[config.mk]
export PLATFORM = ihp-sg13g2
export DESIGN_NAME = operand_byte_loader_flat
export DESIGN_NICKNAME = d
export VERILOG_FILES = /design/src/rtl/operand_byte_loader_pkg.sv /design/src/rtl/operand_byte_loader_if.sv /design/src/rtl/operand_byte_loader_idle_timer.sv /design/src/rtl/operand_byte_loader.sv /design/src/flat_wrapper.sv
export SDC_FILE = /design/constraint.sdc
export NUM_CORES = 1
export LEC_CHECK = 0
export BUFFER_PORTS_ARGS = -buffer_cell sg13g2_buf_2
export CAP_MARGIN = 20
export CORE_ASPECT_RATIO = 0.9
export CORE_MARGIN = 25
export CORE_UTILIZATION = 49
export CTS_BUF_LIST = sg13g2_buf_16
export CTS_CLUSTER_SIZE = 4
export DETAILED_ROUTE_END_ITERATION = 12
export MAX_ROUTING_LAYER = Metal4
export PLACE_DENSITY = 0.77
export SYNTH_ARGS = -nofsm -noshare
export SYNTH_HDL_FRONTEND = slang
export SYNTH_HIERARCHICAL = 1
export SYNTH_SLANG_ARGS = --single-unit
[constraint.sdc]
create_clock -name clk -period 1.66 [get_ports clk]
set_input_delay 0.083 -clock clk [delete_from_list [all_inputs] [get_ports clk]]
set_output_delay 0.083 -clock clk [all_outputs]
set_load 0.01 [all_outputs]
[src/rtl/operand_byte_loader_pkg.sv]
// Shared definitions for the byte-serial operand loader: state encoding,
// frame length and the default inter-byte timeout.
package operand_loader_pkg;

    typedef enum logic [2:0] {
        A_HI = 3'd0,
        A_LO = 3'd1,
        B_HI = 3'd2,
        B_LO = 3'd3,
        HOLD = 3'd4
    } state_e;

    localparam int BYTES_PER_FRAME        = 4;
    localparam int DEFAULT_TIMEOUT_CYCLES = 255;

endpackage

[src/rtl/operand_byte_loader_if.sv]
// Byte input and operand-pair output bundle between the byte source,
// the loader and the downstream multiplier.
interface operand_byte_loader_if;

    logic [7:0]  byte_in;
    logic        byte_valid;
    logic [15:0] a;
    logic [15:0] b;
    logic        op_valid;
    logic        op_ready;

    modport master (
        output byte_in,
        output byte_valid,
        input  a,
        input  b,
        input  op_valid,
        output op_ready
    );

    modport slave (
        input  byte_in,
        input  byte_valid,
        output a,
        output b,
        input  op_ready,
        output op_valid
    );

endinterface

[src/rtl/operand_byte_loader_idle_timer.sv]
// Idle-cycle counter for a partially loaded frame; expired fires on the
// cycle whose count would reach TIMEOUT_CYCLES.
module idle_timer #(
    parameter int TIMEOUT_CYCLES = 255,
    parameter int TIMEOUT_W      = 8
) (
    input  logic clk,
    input  logic rst_n,
    input  logic ena,
    input  logic run,
    input  logic reload,
    output logic expired
);

    logic [TIMEOUT_W-1:0] count;

    // Reload takes priority so that an expiry restarts the count at zero.
    always_ff @(posedge clk) begin
        if (!rst_n) begin
            count <= '0;
        end else if (reload) begin
            count <= '0;
        end else if (ena && run) begin
            count <= count + TIMEOUT_W'(1);
        end
    end

    assign expired = ena && run && (count == TIMEOUT_W'(TIMEOUT_CYCLES - 1));

endmodule

[src/rtl/operand_byte_loader.sv]
// Assembles four big-endian bytes into 16-bit operands a and b and hands
// the pair to the multiplier over a valid/ready handshake.
module operand_byte_loader
    import operand_loader_pkg::*;
#(
    parameter int TIMEOUT_CYCLES = DEFAULT_TIMEOUT_CYCLES,
    parameter int TIMEOUT_W      = 8
) (
    input  logic                   clk,
    input  logic                   rst_n,
    input  logic                   ena,
    input  logic                   clear,
    operand_byte_loader_if.slave   bus,
    output logic                   busy,
    output logic                   timeout_err,
    output logic                   overrun_err,
    output logic [2:0]             state_dbg
);

    localparam logic [2:0] S_A_HI = A_HI;
    localparam logic [2:0] S_A_LO = A_LO;
    localparam logic [2:0] S_B_HI = B_HI;
    localparam logic [2:0] S_B_LO = B_LO;
    localparam logic [2:0] S_HOLD = HOLD;

    logic [2:0]  state;
    logic [15:0] a_q;
    logic [15:0] b_q;
    logic        op_valid_q;
    logic        is_load;
    logic        accept_load;
    logic        timer_run;
    logic        timer_reload;
    logic        expired;

    assign is_load      = state < 3'(BYTES_PER_FRAME);
    assign accept_load  = ena && !clear && bus.byte_valid && is_load;
    // Only the partially loaded states age; A_HI and HOLD wait forever.
    assign timer_run    = is_load && (state != S_A_HI) && !accept_load;
    assign timer_reload = clear || (ena && (!timer_run || expired));

    idle_timer #(
        .TIMEOUT_CYCLES (TIMEOUT_CYCLES),
        .TIMEOUT_W      (TIMEOUT_W)
    ) u_idle_timer (
        .clk     (clk),
        .rst_n   (rst_n),
        .ena     (ena),
        .run     (timer_run),
        .reload  (timer_reload),
        .expired (expired)
    );

    always_ff @(posedge clk) begin
        if (!rst_n) begin
            state       <= S_A_HI;
            a_q         <= '0;
            b_q         <= '0;
            op_valid_q  <= 1'b0;
            timeout_err <= 1'b0;
            overrun_err <= 1'b0;
        end else if (clear) begin
            state       <= S_A_HI;
            op_valid_q  <= 1'b0;
            timeout_err <= 1'b0;
            overrun_err <= 1'b0;
        end else if (ena) begin
            case (state)
                S_A_HI: begin
                    if (bus.byte_valid) begin
                        a_q[15:8] <= bus.byte_in;
                        state     <= S_A_LO;
                    end
                end
                S_A_LO: begin
                    if (bus.byte_valid) begin
                        a_q[7:0] <= bus.byte_in;
                        state    <= S_B_HI;
                    end else if (expired) begin
                        state       <= S_A_HI;
                        timeout_err <= 1'b1;
                    end
                end
                S_B_HI: begin
                    if (bus.byte_valid) begin
                        b_q[15:8] <= bus.byte_in;
                        state     <= S_B_LO;
                    end else if (expired) begin
                        state       <= S_A_HI;
                        timeout_err <= 1'b1;
                    end
                end
                S_B_LO: begin
                    if (bus.byte_valid) begin
                        b_q[7:0]   <= bus.byte_in;
                        state      <= S_HOLD;
                        op_valid_q <= 1'b1;
                    end else if (expired) begin
                        state       <= S_A_HI;
                        timeout_err <= 1'b1;
                    end
                end
                S_HOLD: begin
                    if (bus.op_ready) begin
                        op_valid_q <= 1'b0;
                        // A byte in the transfer cycle starts the next frame
                        // immediately, giving four cycles per pair.
                        if (bus.byte_valid) begin
                            a_q[15:8] <= bus.byte_in;
                            state     <= S_A_LO;
                        end else begin
                            state <= S_A_HI;
                        end
                    end else if (bus.byte_valid) begin
                        overrun_err <= 1'b1;
                    end
                end
                default: begin
                    state      <= S_A_HI;
                    op_valid_q <= 1'b0;
                end
            endcase
        end
    end

    assign bus.a        = a_q;
    assign bus.b        = b_q;
    assign bus.op_valid = op_valid_q;
    assign busy         = (state == S_A_LO) || (state == S_B_HI) || (state == S_B_LO);
    assign state_dbg    = state;

endmodule

[src/flat_wrapper.sv]
// flat-port wrapper written by rule: the top's interface ports become plain ports
module operand_byte_loader_flat import operand_loader_pkg::*;
#(
    parameter int TIMEOUT_CYCLES = DEFAULT_TIMEOUT_CYCLES,
    parameter int TIMEOUT_W      = 8
)
  (clk, rst_n, ena, clear, busy, timeout_err, overrun_err, state_dbg, bus_byte_in, bus_byte_valid, bus_a, bus_b, bus_op_ready, bus_op_valid);
  operand_byte_loader_if bus_i ();
  input  logic clk;
  input  logic rst_n;
  input  logic ena;
  input  logic clear;
  output logic busy;
  output logic timeout_err;
  output logic overrun_err;
  output logic [2:0] state_dbg;
  input wire logic [$bits(bus_i.byte_in)-1:0] bus_byte_in;
  input wire logic [$bits(bus_i.byte_valid)-1:0] bus_byte_valid;
  output wire logic [$bits(bus_i.a)-1:0] bus_a;
  output wire logic [$bits(bus_i.b)-1:0] bus_b;
  input wire logic [$bits(bus_i.op_ready)-1:0] bus_op_ready;
  output wire logic [$bits(bus_i.op_valid)-1:0] bus_op_valid;
  assign bus_i.byte_in = bus_byte_in;
  assign bus_i.byte_valid = bus_byte_valid;
  assign bus_a = bus_i.a;
  assign bus_b = bus_i.b;
  assign bus_i.op_ready = bus_op_ready;
  assign bus_op_valid = bus_i.op_valid;
  operand_byte_loader #(.TIMEOUT_CYCLES(TIMEOUT_CYCLES), .TIMEOUT_W(TIMEOUT_W)) u_core (.clk(clk), .rst_n(rst_n), .ena(ena), .clear(clear), .bus(bus_i), .busy(busy), .timeout_err(timeout_err), .overrun_err(overrun_err), .state_dbg(state_dbg));
endmodule
==> metrics.md, run 1 <==
| Metric | Value |
|---|---|
| Cell variety after synth | 32 |
| Worst Tran Pin Value | a little under 0.4 ns |
| Fin. max-slew vios | 0 |
| Die ar. | 0.0201 mm² |
| # Taps | 0 |
| Clock skew | ~0.0042 ns |
| Multi-input gate area | around 0.0017 mm² |
| Power, Total | ~0.0027 W |
| Nature of the critical path endpoint | flip-flop |
| Post-synthesis cell area | 0.00412 mm² |
| CTS tree | done |
| GPL Wtd Cong | roughly 0.66 |
| Die width | between 100 and 150 µm |
| Layout Cells excl Fill | ~320 |
| Reg-to-reg endpoint | u_core/u_idle_timer/count[0] |
| CTS H-tree depth | 3 |
| Worst skew pair latency | 0.16 ns |
| Total Routed Length | roughly 8000 µm |
| Max frequency | roughly 690 MHz |
| Most used flip-flop cell after synthesis | dfrbpq_1 |
| Maximum VDD drop | roughly 0.004 V |
| TNS Setup | 0 ns |
| Sequential fraction of the synthesis area | 54.7% |
| Hold Path Depth | 2 |
| Ports | 53 |
| Clock Path Buffers | 2 |
| Hold path start | ena |
| Hold WS | between 0.1 and 0.15 ns |
| Rows | 22 |
| Top cells by area, synth | dfrbpq_1 (55%), mux2_1 (15%), and2_1 (7.3%) |
| Crit path from | u_core/state_dbg[1] |
| Dominant cell by count in the synthesized netlist | dfrbpq_1 |
| Antenna violations before repair | 0 |
| Worst Path Arrival | about 1.5 ns |
| Register bit total from synthesis | 46 |
| CP Launch Type | flip-flop |
| Core Box Area | between 0.007 and 0.008 mm² |
| Total grt overflow | 0 |
| Post-Place Setup Slack | 0.147 ns |
| Area growth from synthesis to layout | 29.0% |
| Root Driver | buf_16 |
| TritonCTS Buffers | 9 |
| FF-to-FF setup slack | between 0.2 and 0.25 ns |
| Die height | about 140 µm |
| Mapped Cells | just over 200 |
| Fraction of layout cells with a size suffix above 1 | between 20% and 30% |
| DRT antenna net count | 0 |
| RSZ-0062 raised after global routing | no |
| Diodes inserted | 0 |
| Synth top area share | a little over half |
| DRC | 0 |
| Req. time, crit path | between 1.5 and 2 ns |
| Storage element area | between 0.002 and 0.0025 mm² |
| Port buffer count | between 50 and 60 |
| Status | finished clean |
| Max-fanout violation count | 0 |
| Fillers | approximately 400 |
| PD cells | around 510 mW/mm² |
| DR vias/cell | ~5.3 |
| Via count | 1,687 |
| Clock Sinks | 46 |
| HPWL Detailed | 6150 µm |
| Max-Cap Viols | 0 |
| Starting Density | 51.6% |
| Post-synthesis average cell area | slightly below 20 µm² |
| Critical path type | flip-flop to flip-flop |
| YS warnings | 5 |
| Area leader, netlist | dfrbpq_1 |
| RR Startpoint | u_core/state_dbg[1] |
| Largest net degree at the start of global routing | 9 |
| Drt first pass iters | 4 |
| Post-route setup slack | between 0.2 and 0.25 ns |
| Crit path max fanout | 7 |
| Fin crit period | roughly 1.4 ns |
| Lkg Pwr | approximately 200 nW |
| Final hold violation count | 0 |
| Crit path to | u_core/u_idle_timer/count[0] |
| CTS clk-pin slew, worst paths | approximately 0.02 ns |
| Inst Count DP | about 310 |
| Setup Viol. Count Final | 0 |
| Period utilization | a little under 90% |
| Min-delay worst type | input pin to flip-flop |
| First-pass GRT wire length | between 10,000 and 15,000 µm |
| Final net count | roughly 340 |
| DRT iter0 DRCs | between 100 and 150 |
| Total track usage | under 10% |
| Worst r2r path cells | 10 |
| Relative slew slack | 84.2% |
| Top cells by instance count after synthesis | dfrbpq_1 (46), mux2_1 (34), and2_1 (33), nor2_1 (12) |
| Post-CTS Resized | 0 |
| Vias in the first global route | roughly 1,800 |
| Post-DR wirelength/cell | roughly 25 µm |
through the flow:
step / cell area [µm²] / utilization [%]
3_3_place_gp: 4880 / 61.1
3_5_place_dp: 4880 / 61.1
6_report: 5310 / 66.6
4_1_cts: 5300 / 66.4
5_1_grt: 5310 / 66.6
2_1_floorplan: 4450 / -
layer usage:
metal / track usage [%] / up-vias / wire [µm]
Metal1: - / 921 / -
Metal2: 14.2 / 739 / 4430
Metal3: 8.63 / 27 / 3400
Metal4: 0 / 0 / 88
Metal5: - / - / 0
state kept, by name, summed over array words and instances, names as in the netlist:
| register | count |
|---|---|
| u_core/bus.b | 16 |
| u_core/u_idle_timer/count | 8 |
| u_core/overrun_err | 1 |
| u_core/state_dbg | 3 |
| u_core/bus.op_valid | 1 |
| u_core/bus.a | 16 |
| u_core/timeout_err | 1 |
cells in the final DEF (no fill, tap or decap), types with 2 or more instances in the layout:
cell	Yosys	layout
buf_16	1	9
nor2_1	12	12
and2_1	33	33
a21oi_1	8	8
nor2b_1	5	4
nand2b_1	4	4
o21ai_1	8	8
nand4_1	5	5
nand3_1	4	4
tiehi	2	46
nor4_2	1	2
mux2_1	34	34
or3_1	2	2
nor3_1	4	4
dfrbpq_1	46	46
buf_1	3	19
buf_2	3	52
nand3b_1	3	3
nand2_1	5	5
inv_1	7	9
xor2_1	2	2
logic make-up (layout without fill, tap and decap cells):
family,after synthesis,after routing,share of synthesized area [%]
AO/OA/AOI/OAI,18,18,4.19
other,2,46,0.352
flip-flops,46,46,54.7
buffers and inverters,19,89,4.98
multiplexers,35,35,15.5
AND/OR/NAND/NOR,84,84,19.3
XOR/XNOR,3,3,1.06
cell type report:
class                      count  share of cell area, %
sequential                    46                   42.4
multi-input combinational    140                   31.2
timing repair buffer          71                   11.5
clock buffer                   9                   7.68
tie                           46                   6.28
inverter                       7                  0.717
clock inverter                 2                  0.205
worst max-delay path, cell delays in order (launching register included):
cell and delay [ns]:
dfrbpq_1 0.23, nor2_1 0.07, nor2_1 0.09, nor2b_2 0.16, nand2_1 0.11, nor4_2 0.14, or4_1 0.13, a21o_1 0.10
nand2b_1 0.09, buf_1 0.16, nor2_1 0.06
report_power, final:
group	switching [W]	internal, W	total (W)
combinational	0.0000538	0.0000342	0.0000880
sequential	0.00000307	0.00151	0.00152
clock	0.000334	0.000790	0.00112
total	0.000391	0.00234	0.00273
timing repair:
item | CTS | global route
endpoints found under the setup margin | 0 | 7
hold buffers | 0 | 0
setup buffers | 0 | 2
worst min-delay path by stage:
| stage | endpoint |
|---|---|
| after floorplan | u_core/state_dbg[0] |
| after detailed placement | u_core/overrun_err |
| final | u_core/state_dbg[0] |
| after global placement | u_core/overrun_err |
| after global routing | u_core/state_dbg[0] |
| after CTS | u_core/state_dbg[0] |
Power figures use the tool's default switching activity.
==> run 2, diff against run 1 <==
--- a/config.mk
+++ b/config.mk
@@ -9,12 +9,12 @@
 export CAP_MARGIN = 20
 export CORE_ASPECT_RATIO = 0.9
 export CORE_MARGIN = 25
-export CORE_UTILIZATION = 49
-export CTS_BUF_LIST = sg13g2_buf_16
+export CORE_UTILIZATION = 50
+export CTS_BUF_LIST = sg13g2_buf_2
 export CTS_CLUSTER_SIZE = 4
 export DETAILED_ROUTE_END_ITERATION = 12
 export MAX_ROUTING_LAYER = Metal4
-export PLACE_DENSITY = 0.77
+export PLACE_DENSITY = 0.78
 export SYNTH_ARGS = -nofsm -noshare
 export SYNTH_HDL_FRONTEND = slang
 export SYNTH_HIERARCHICAL = 1
==> run 2 against run 1 <==
Compared with the run above: global-route usage shrank 0.18 points; clock-buffer cell count is the same; final cell count grew 0.62%; critical path depth did not move; core utilization fell by 3.2 points; sequential share of layout area increased by 2.6 points; worst hold slack worse by 0.038 ns; register-to-register slack hardly changed; maximum frequency is 0.24% lower; clock power fell by 69%; first-iteration DRC count decreased by 27%.
==> metrics.md, run 2 (synthesized netlist as in run 1, its figures left out) <==
| Metric | Value |
|---|---|
| Worst Tran Pin Value | 0.352 ns (-0.0443 ns) |
| Gate power share | 4.6% (+1.4 points) |
| Layout Cells excl Fill | 323 (+0.62%) |
| PD cells | 385 mW/mm² (-25%) |
| Final net count | 337 (+0.60%) |
| Die width | 146 µm (-0.66%) |
| CTS H-tree depth | 3 (unchanged) |
| Critical path type | flip-flop to flip-flop |
| Starting Density | 52.1% (+0.52 points) |
| Post-DR wirelength/cell | 23.5 µm (-4.8%) |
| Relative slew slack | 86.0% (+1.8 points) |
| Drt first pass iters | 4 (unchanged) |
| Clock Sinks | 46 (unchanged) |
| First-pass GRT wire length | 11,700 µm (-4.1%) |
| Worst skew pair latency | 0.26 ns (+0.10 ns) |
| Total grt overflow | 0 (unchanged) |
| Psw | 0.000286 W (-27%) |
| Total Routed Length | 7580 µm (-4.2%) |
| Int Pwr | 0.00164 W (-30%) |
| Req. time, crit path | 1.80 ns (+0.10 ns) |
| Fin. max-slew vios | 0 (unchanged) |
| Antenna violations before repair | 0 (unchanged) |
| Max frequency | 691 MHz (-0.24%) |
| Most frequent cells in the layout | buf_2 (61), dfrbpq_1 (46), tiehi (46) |
| RSZ-0062 raised after global routing | no |
| Period utilization | 87.1% (+0.21 points) |
| Max-fanout violation count | 0 (unchanged) |
| CTS clk-pin slew, worst paths | 0.07 ns (+0.05 ns) |
| Setup Viol. Count Final | 0 (unchanged) |
| Commonest non-fill, non-tap cell in the layout | buf_2 |
| Die height | 136 µm (-0.64%) |
| Rows | 22 (unchanged) |
| CTS tree | done |
| Clock power share | 17.7% (-24 points) |
| Crit path max fanout | 7 (unchanged) |
| DRT iter0 DRCs | 89 (-27%) |
| Core Box Area | 0.00790 mm² (-1.0%) |
| Max-Cap Viols | 0 (unchanged) |
| Switching share of power | 14.9% (+0.54 points) |
| Root Driver | buf_2 |
| Fin crit period | 1.45 ns (+0.00351 ns) |
| Lkg Pwr | 202 nW (+2.4%) |
| Hold path start | bus_op_ready |
| Post-CTS Resized | 0 (unchanged) |
| TritonCTS Buffers | 9 (unchanged) |
| Routed length on Metal4 | 20 µm (-77%) |
| Ports | 53 (unchanged) |
| Fraction of layout cells with a size suffix above 1 | 20.4% (-0.13 points) |
| Largest net degree at the start of global routing | 9 (unchanged) |
| Worst Path Arrival | 1.59 ns (+0.10 ns) |
| Final hold violation count | 0 (unchanged) |
| Inst Count DP | 309 (+0.32%) |
| Status | finished clean |
| TNS Setup | 0 ns (unchanged) |
| Post-route setup slack | 0.214 ns (-0.00351 ns) |
| Nature of the critical path endpoint | flip-flop |
| Post-Place Setup Slack | 0.174 ns (+0.0272 ns) |
| DRC | 0 (unchanged) |
| Diodes inserted | 0 (unchanged) |
| Die ar. | 0.0198 mm² (-1.3%) |
| RR Startpoint | u_core/state_dbg[1] |
| Power, Total | 0.00193 W (-29%) |
| WL Metal3 | 3100 µm (-8.7%) |
| Min-delay worst type | input pin to flip-flop |
| Vias in the first global route | 1,797 (-1.2%) |
| GPL Wtd Cong | 0.650 (-0.85%) |
| HPWL Detailed | 6110 µm (-0.64%) |
| Crit path from | u_core/state_dbg[1] |
| DR vias/cell | 5.10 (-3.0%) |
| Port buffer count | 52 (unchanged) |
| DRT antenna net count | 0 (unchanged) |
| Clock Path Buffers | 2 (unchanged) |
| Flop pwr share | 77.7% (+22 points) |
| Via count | 1,646 (-2.4%) |
| Metal2 WL | 4460 µm (+0.63%) |
| Clock skew | 0.00762 ns (+0.00341 ns) |
| Maximum VDD drop | 0.00525 V (+29%) |
| CP Launch Type | flip-flop |
| Fillers | 422 (+3.7%) |
| Area growth from synthesis to layout | 21.7% |
| # Taps | 0 (unchanged) |
| FF-to-FF setup slack | 0.21 ns (about the same) |
| Total track usage | 7.52% (-0.18 points) |
## run 2: timing repair
| action | in CTS | in global routing |
|---|---|---|
| hold buffers | 1 | 0 |
| hold endpoints to repair | 1 | 0 |
| endpoints found under the setup margin | 0 | 7 |
| setup buffers | 0 | 2 |
## run 2: worst paths after layout
check	end	cells after the start
max	u_core/u_idle_timer/count[5]	10
min	u_core/overrun_err	4
max reg2reg	u_core/u_idle_timer/count[5]	10
min reg2reg	u_core/overrun_err	2
## run 2: per-layer routing
layer	GRT usage (%)	vias up	share of wire, %
Metal5	-	-	0
Metal4	0	0	0.26
Metal3	7.69	8	41
Metal2	14.8	712	59
Metal1	-	926	-
## run 2: worst max-delay path: stages, from the launching register on
cell and delay, ns:
dfrbpq_1 0.23, nor2_1 0.06, nor2_1 0.08, nor2b_2 0.15, nand2_1 0.11, nor4_2 0.16, or4_1 0.13, a21o_1 0.10
nand2b_1 0.09, buf_1 0.16, a21oi_1 0.06
## run 2: cell type report
type                            count  area, µm²  area share (%)
Clock buffer                        9       81.6            1.63
Tie cell                           46        334            6.66
Sequential cell                    46       2250            45.0
Inverter                            7       38.1           0.760
Timing Repair Buffer               73        633            12.6
Clock inverter                      2       10.9           0.217
Multi-Input combinational cell    140       1660            33.1
## run 2: power groups by stage
stage / registers [W] / logic [W] / clock network [W]
floorplan: 0.00153 / 0.0000536 / 0
global placement: 0.00153 / 0.0000844 / 0
detailed placement: 0.00153 / 0.0000851 / 0
CTS: 0.00150 / 0.0000869 / 0.000350
global route: 0.00149 / 0.0000995 / 0.000390
finish: 0.00150 / 0.0000881 / 0.000342
## run 2: through the flow
| stage | instance area (µm²) | util [%] | hold slack, ns |
|---|---|---|---|
| 2_1_floorplan | 4450 | - | 0.167 |
| 3_3_place_gp | 4890 | 61.8 | 0.268 |
| 3_5_place_dp | 4890 | 61.8 | 0.271 |
| 4_1_cts | 5000 | 63.2 | 0.0838 |
| 5_1_grt | 5010 | 63.4 | 0.0801 |
| 6_report | 5010 | 63.4 | 0.0930 |
==> run 3, diff against run 2 <==
--- a/config.mk
+++ b/config.mk
@@ -5,16 +5,17 @@
 export SDC_FILE = /design/constraint.sdc
 export NUM_CORES = 1
 export LEC_CHECK = 0
+export ABC_AREA = 1
 export BUFFER_PORTS_ARGS = -buffer_cell sg13g2_buf_2
 export CAP_MARGIN = 20
 export CORE_ASPECT_RATIO = 0.9
 export CORE_MARGIN = 25
-export CORE_UTILIZATION = 50
+export CORE_UTILIZATION = 51
 export CTS_BUF_LIST = sg13g2_buf_2
 export CTS_CLUSTER_SIZE = 4
 export DETAILED_ROUTE_END_ITERATION = 12
 export MAX_ROUTING_LAYER = Metal4
-export PLACE_DENSITY = 0.78
+export PLACE_DENSITY = 0.79
 export SYNTH_ARGS = -nofsm -noshare
 export SYNTH_HDL_FRONTEND = slang
 export SYNTH_HIERARCHICAL = 1
==> run 3 against run 2 <==
Compared with the run above: final cell count rose by 24%; clock-buffer cell count did not move; worst hold slack got worse by 0.075 ns; clock power barely moved; largest power group unchanged.
==> metrics.md, run 3 <==
| Metric | Value |
|---|---|
| WL Metal3 | 3670 µm (+18%) |
| Top cells by instance count after synthesis | dfrbpq_1 (46), nor2_1 (45), inv_1 (42), nand2_1 (36), a21oi_1 (31) |
| Clock Sinks | 46 (unchanged) |
| Synth top area share | 53.1% (-1.6 points) |
| CP max-delay cell | dfrbpq_1 |
| CTS clk-pin slew, worst paths | 0.07 ns (about the same) |
| Fraction of layout cells with a size suffix above 1 | 18.5% (-2.0 points) |
| First-pass GRT wire length | 12,300 µm (+5.4%) |
| Area leader, netlist | dfrbpq_1 |
| Starting Density | 53.4% (+1.3 points) |
| Core Box Area | 0.00794 mm² (+0.50%) |
| Hold WS | 0.0176 ns (-0.0754 ns) |
| Sequential fraction of the synthesis area | 53.1% (-1.6 points) |
| Drt first pass iters | 4 (unchanged) |
| TNS Setup | 0 ns (unchanged) |
| GPL Wtd Cong | 0.653 (+0.37%) |
| Ports | 53 (unchanged) |
| Worst Path Arrival | 1.61 ns (+0.02 ns) |
| CTS tree | done |
| Max-Cap Viols | 0 (unchanged) |
| Port buffer count | 52 (unchanged) |
| Final hold violation count | 0 (unchanged) |
| TritonCTS Buffers | 9 (unchanged) |
| # Taps | 0 (unchanged) |
| Switching share of power | 16.2% (+1.3 points) |
| Int Pwr | 0.00166 W (+1.2%) |
| Psw | 0.000321 W (+12%) |
| Status | finished clean |
| CTS H-tree depth | 3 (unchanged) |
| Vias in the first global route | 2,070 (+15%) |
| Post-Place Setup Slack | 0.105 ns (-0.0693 ns) |
| Metal2 WL | 4290 µm (-3.8%) |
| DRT antenna net count | 0 (unchanged) |
| Critical path's top delay family | simple AND/OR/NAND/NOR gates |
| CP Cell Sequence | nor2_2 -> nor2_1 -> inv_1 -> nor2_1 -> nand2_2 -> nor4_2 -> nor3_1 -> o21ai_1 -> nor2b_2 -> inv_1 -> nor3_1 |
| RR Startpoint | u_core/state_dbg[0] |
| Post-DR wirelength/cell | 20.0 µm (-15%) |
| Fin crit period | 1.46 ns (+0.0142 ns) |
| Setup Viol. Count Final | 0 (unchanged) |
| Clock power share | 17.3% (-0.4 points) |
| Final net count | 415 (+23%) |
| Relative slew slack | 87.1% (+1.1 points) |
| Antenna violations before repair | 0 (unchanged) |
| Critical path type | flip-flop to flip-flop |
| Max frequency | 685 MHz (-0.97%) |
| Flop pwr share | 76.3% (-1.4 points) |
| Commonest non-fill, non-tap cell in the layout | buf_2 |
| Diodes inserted | 0 (unchanged) |
| Clock Path Buffers | 2 (unchanged) |
| Register bit total from synthesis | 46 (unchanged) |
| Lkg Pwr | 194 nW (-4.2%) |
| Crit path from | u_core/state_dbg[0] |
| Area growth from synthesis to layout | 20.9% |
| PD cells | 386 mW/mm² (+0.40%) |
| Fillers | 435 (+3.1%) |
| Clock skew | 0.0131 ns (+0.00547 ns) |
| Worst Tran Pin Value | 0.323 ns (-0.0284 ns) |
| DRT iter0 DRCs | 73 (-18%) |
| Design area | 0.00513 mm² (+2.4%) |
| Die height | 137 µm (+0.32%) |
| Die width | 146 µm (+0.33%) |
| Gate power share | 6.5% (+1.9 points) |
| Total grt overflow | 0 (unchanged) |
| Die ar. | 0.0200 mm² (+0.66%) |
| Cell variety after synth | 26 (-19%) |
| Min-delay worst type | input pin to flip-flop |
| Routed length on Metal4 | 49 µm (+150%) |
| Hold path start | bus_byte_in[7] |
| HPWL Detailed | 6400 µm (+4.8%) |
| DP Area | 0.00501 mm² (+2.4%) |
| Dominant cell by count in the synthesized netlist | dfrbpq_1 |
| Req. time, crit path | 1.81 ns (about the same) |
| Post-CTS Repair Setup Buffers | 0 (unchanged) |
| Largest net degree at the start of global routing | 9 (unchanged) |
| Period utilization | 88.0% (+0.86 points) |
| Crit path max fanout | 7 (unchanged) |
| DR vias/cell | 5.10 (about the same) |
| Post-synthesis cell area | 0.00424 mm² (+3.0%) |
| Fin. max-slew vios | 0 (unchanged) |
| Most used flip-flop cell after synthesis | dfrbpq_1 |
| Post-route setup slack | 0.200 ns (-0.0142 ns) |
| Maximum VDD drop | 0.00586 V (+12%) |
| Post-synthesis average cell area | 14.8 µm² (-26%) |
| Nature of the critical path endpoint | flip-flop |
| YS warnings | 5 (unchanged) |
| Bufs and invs on worst path | 2 (+1) |
| Top cells by area, synth | dfrbpq_1 (53%), nor2_1 (7.7%), a21oi_1 (6.6%) |
| CP Launch Type | flip-flop |
| DRC | 0 (unchanged) |
| Largest stage delay, worst path | 0.27 ns (+0.04 ns) |
| Most frequent cells in the layout | buf_2 (61), dfrbpq_1 (46), tiehi (46) |
| Mapped Cells | 287 (+39%) |
| Rows | 22 (unchanged) |
| Total track usage | 7.91% (+0.39 points) |
| Max-fanout violation count | 0 (unchanged) |
| Total Routed Length | 8010 µm (+5.7%) |
| Via count | 2,044 (+24%) |
| Worst skew pair latency | 0.27 ns (about the same) |
| Root Driver | buf_2 |
-- run 3: changes by cell type after synthesis, sizes merged, moves of 23 or more --
| cell | change |
|---|---|
| inv | +38 |
| and2 | -33 |
| a21oi | +23 |
| mux2 | -35 |
| nor2 | +34 |
| nand2 | +34 |
-- run 3: per-stage QoR --
stage                     cells  power, W  utilization, %
after floorplan             331   0.00162               -
after global placement      389   0.00166            63.0
after detailed placement    389   0.00167            63.0
after CTS                   400   0.00199            64.2
after global routing        401   0.00205            64.6
final                       401   0.00198            64.6
-- run 3: final timing paths --
check,end,slack (ns),cells past startpoint
max,u_core/u_idle_timer/count[3],0.20,11
min,u_core/bus.b[15],0.02,3
max reg2reg,u_core/u_idle_timer/count[3],0.20,11
min reg2reg,u_core/bus.b[2],0.30,2
-- run 3: worst register-to-register path, stage delays in order (launching register included) --
cell and delay (ns):
dfrbpq_1 0.27, nor2_2 0.10, nor2_1 0.10, inv_1 0.07, nor2_1 0.08, nand2_2 0.12, nor4_2 0.18, nor3_1 0.10
o21ai_1 0.12, nor2b_2 0.08, inv_1 0.08, nor3_1 0.06
-- run 3: logic make-up after synthesis --
group,after synthesis,synth area share (%)
simple gates,132,25.8
compound gates,50,10.7
other cells,2,0.342
flops,46,53.1
buf+inv,57,10.0
-- run 3: routing by layer --
layer	track usage, %	part of all wire, %	vias to the layer above
Metal1	-	-	1119
Metal2	13.7	54	905
Metal3	9.49	46	20
Metal4	0	0.61	0
Metal5	-	0	-
-- run 3: cell type report --
class | count | area, µm² | share of cell area (%)
Clock buffer | 9 | 81.6 | 1.59
Sequential cell | 46 | 2250 | 43.9
Inverter | 45 | 269 | 5.23
Timing Repair Buffer | 71 | 619 | 12.1
Tie cell | 46 | 334 | 6.51
Clock inverter | 2 | 10.9 | 0.212
Multi-Input combinational cell | 182 | 1560 | 30.5
-- run 3: power by group through the flow --
| stage | registers, W | logic, W | clock network, W |
|---|---|---|---|
| after floorplan | 0.00155 | 0.0000710 | 0 |
| after global placement | 0.00154 | 0.000123 | 0 |
| after detailed placement | 0.00154 | 0.000124 | 0 |
| after CTS | 0.00151 | 0.000124 | 0.000354 |
| after global routing | 0.00151 | 0.000147 | 0.000399 |
| final | 0.00151 | 0.000128 | 0.000342 |
-- run 3: what timing repair did --
item,4_1_cts,5_1_grt
gates resized for setup,0,2
hold buffers,0,1
hold endpoints to repair,0,1
setup endpoints to repair,0,10
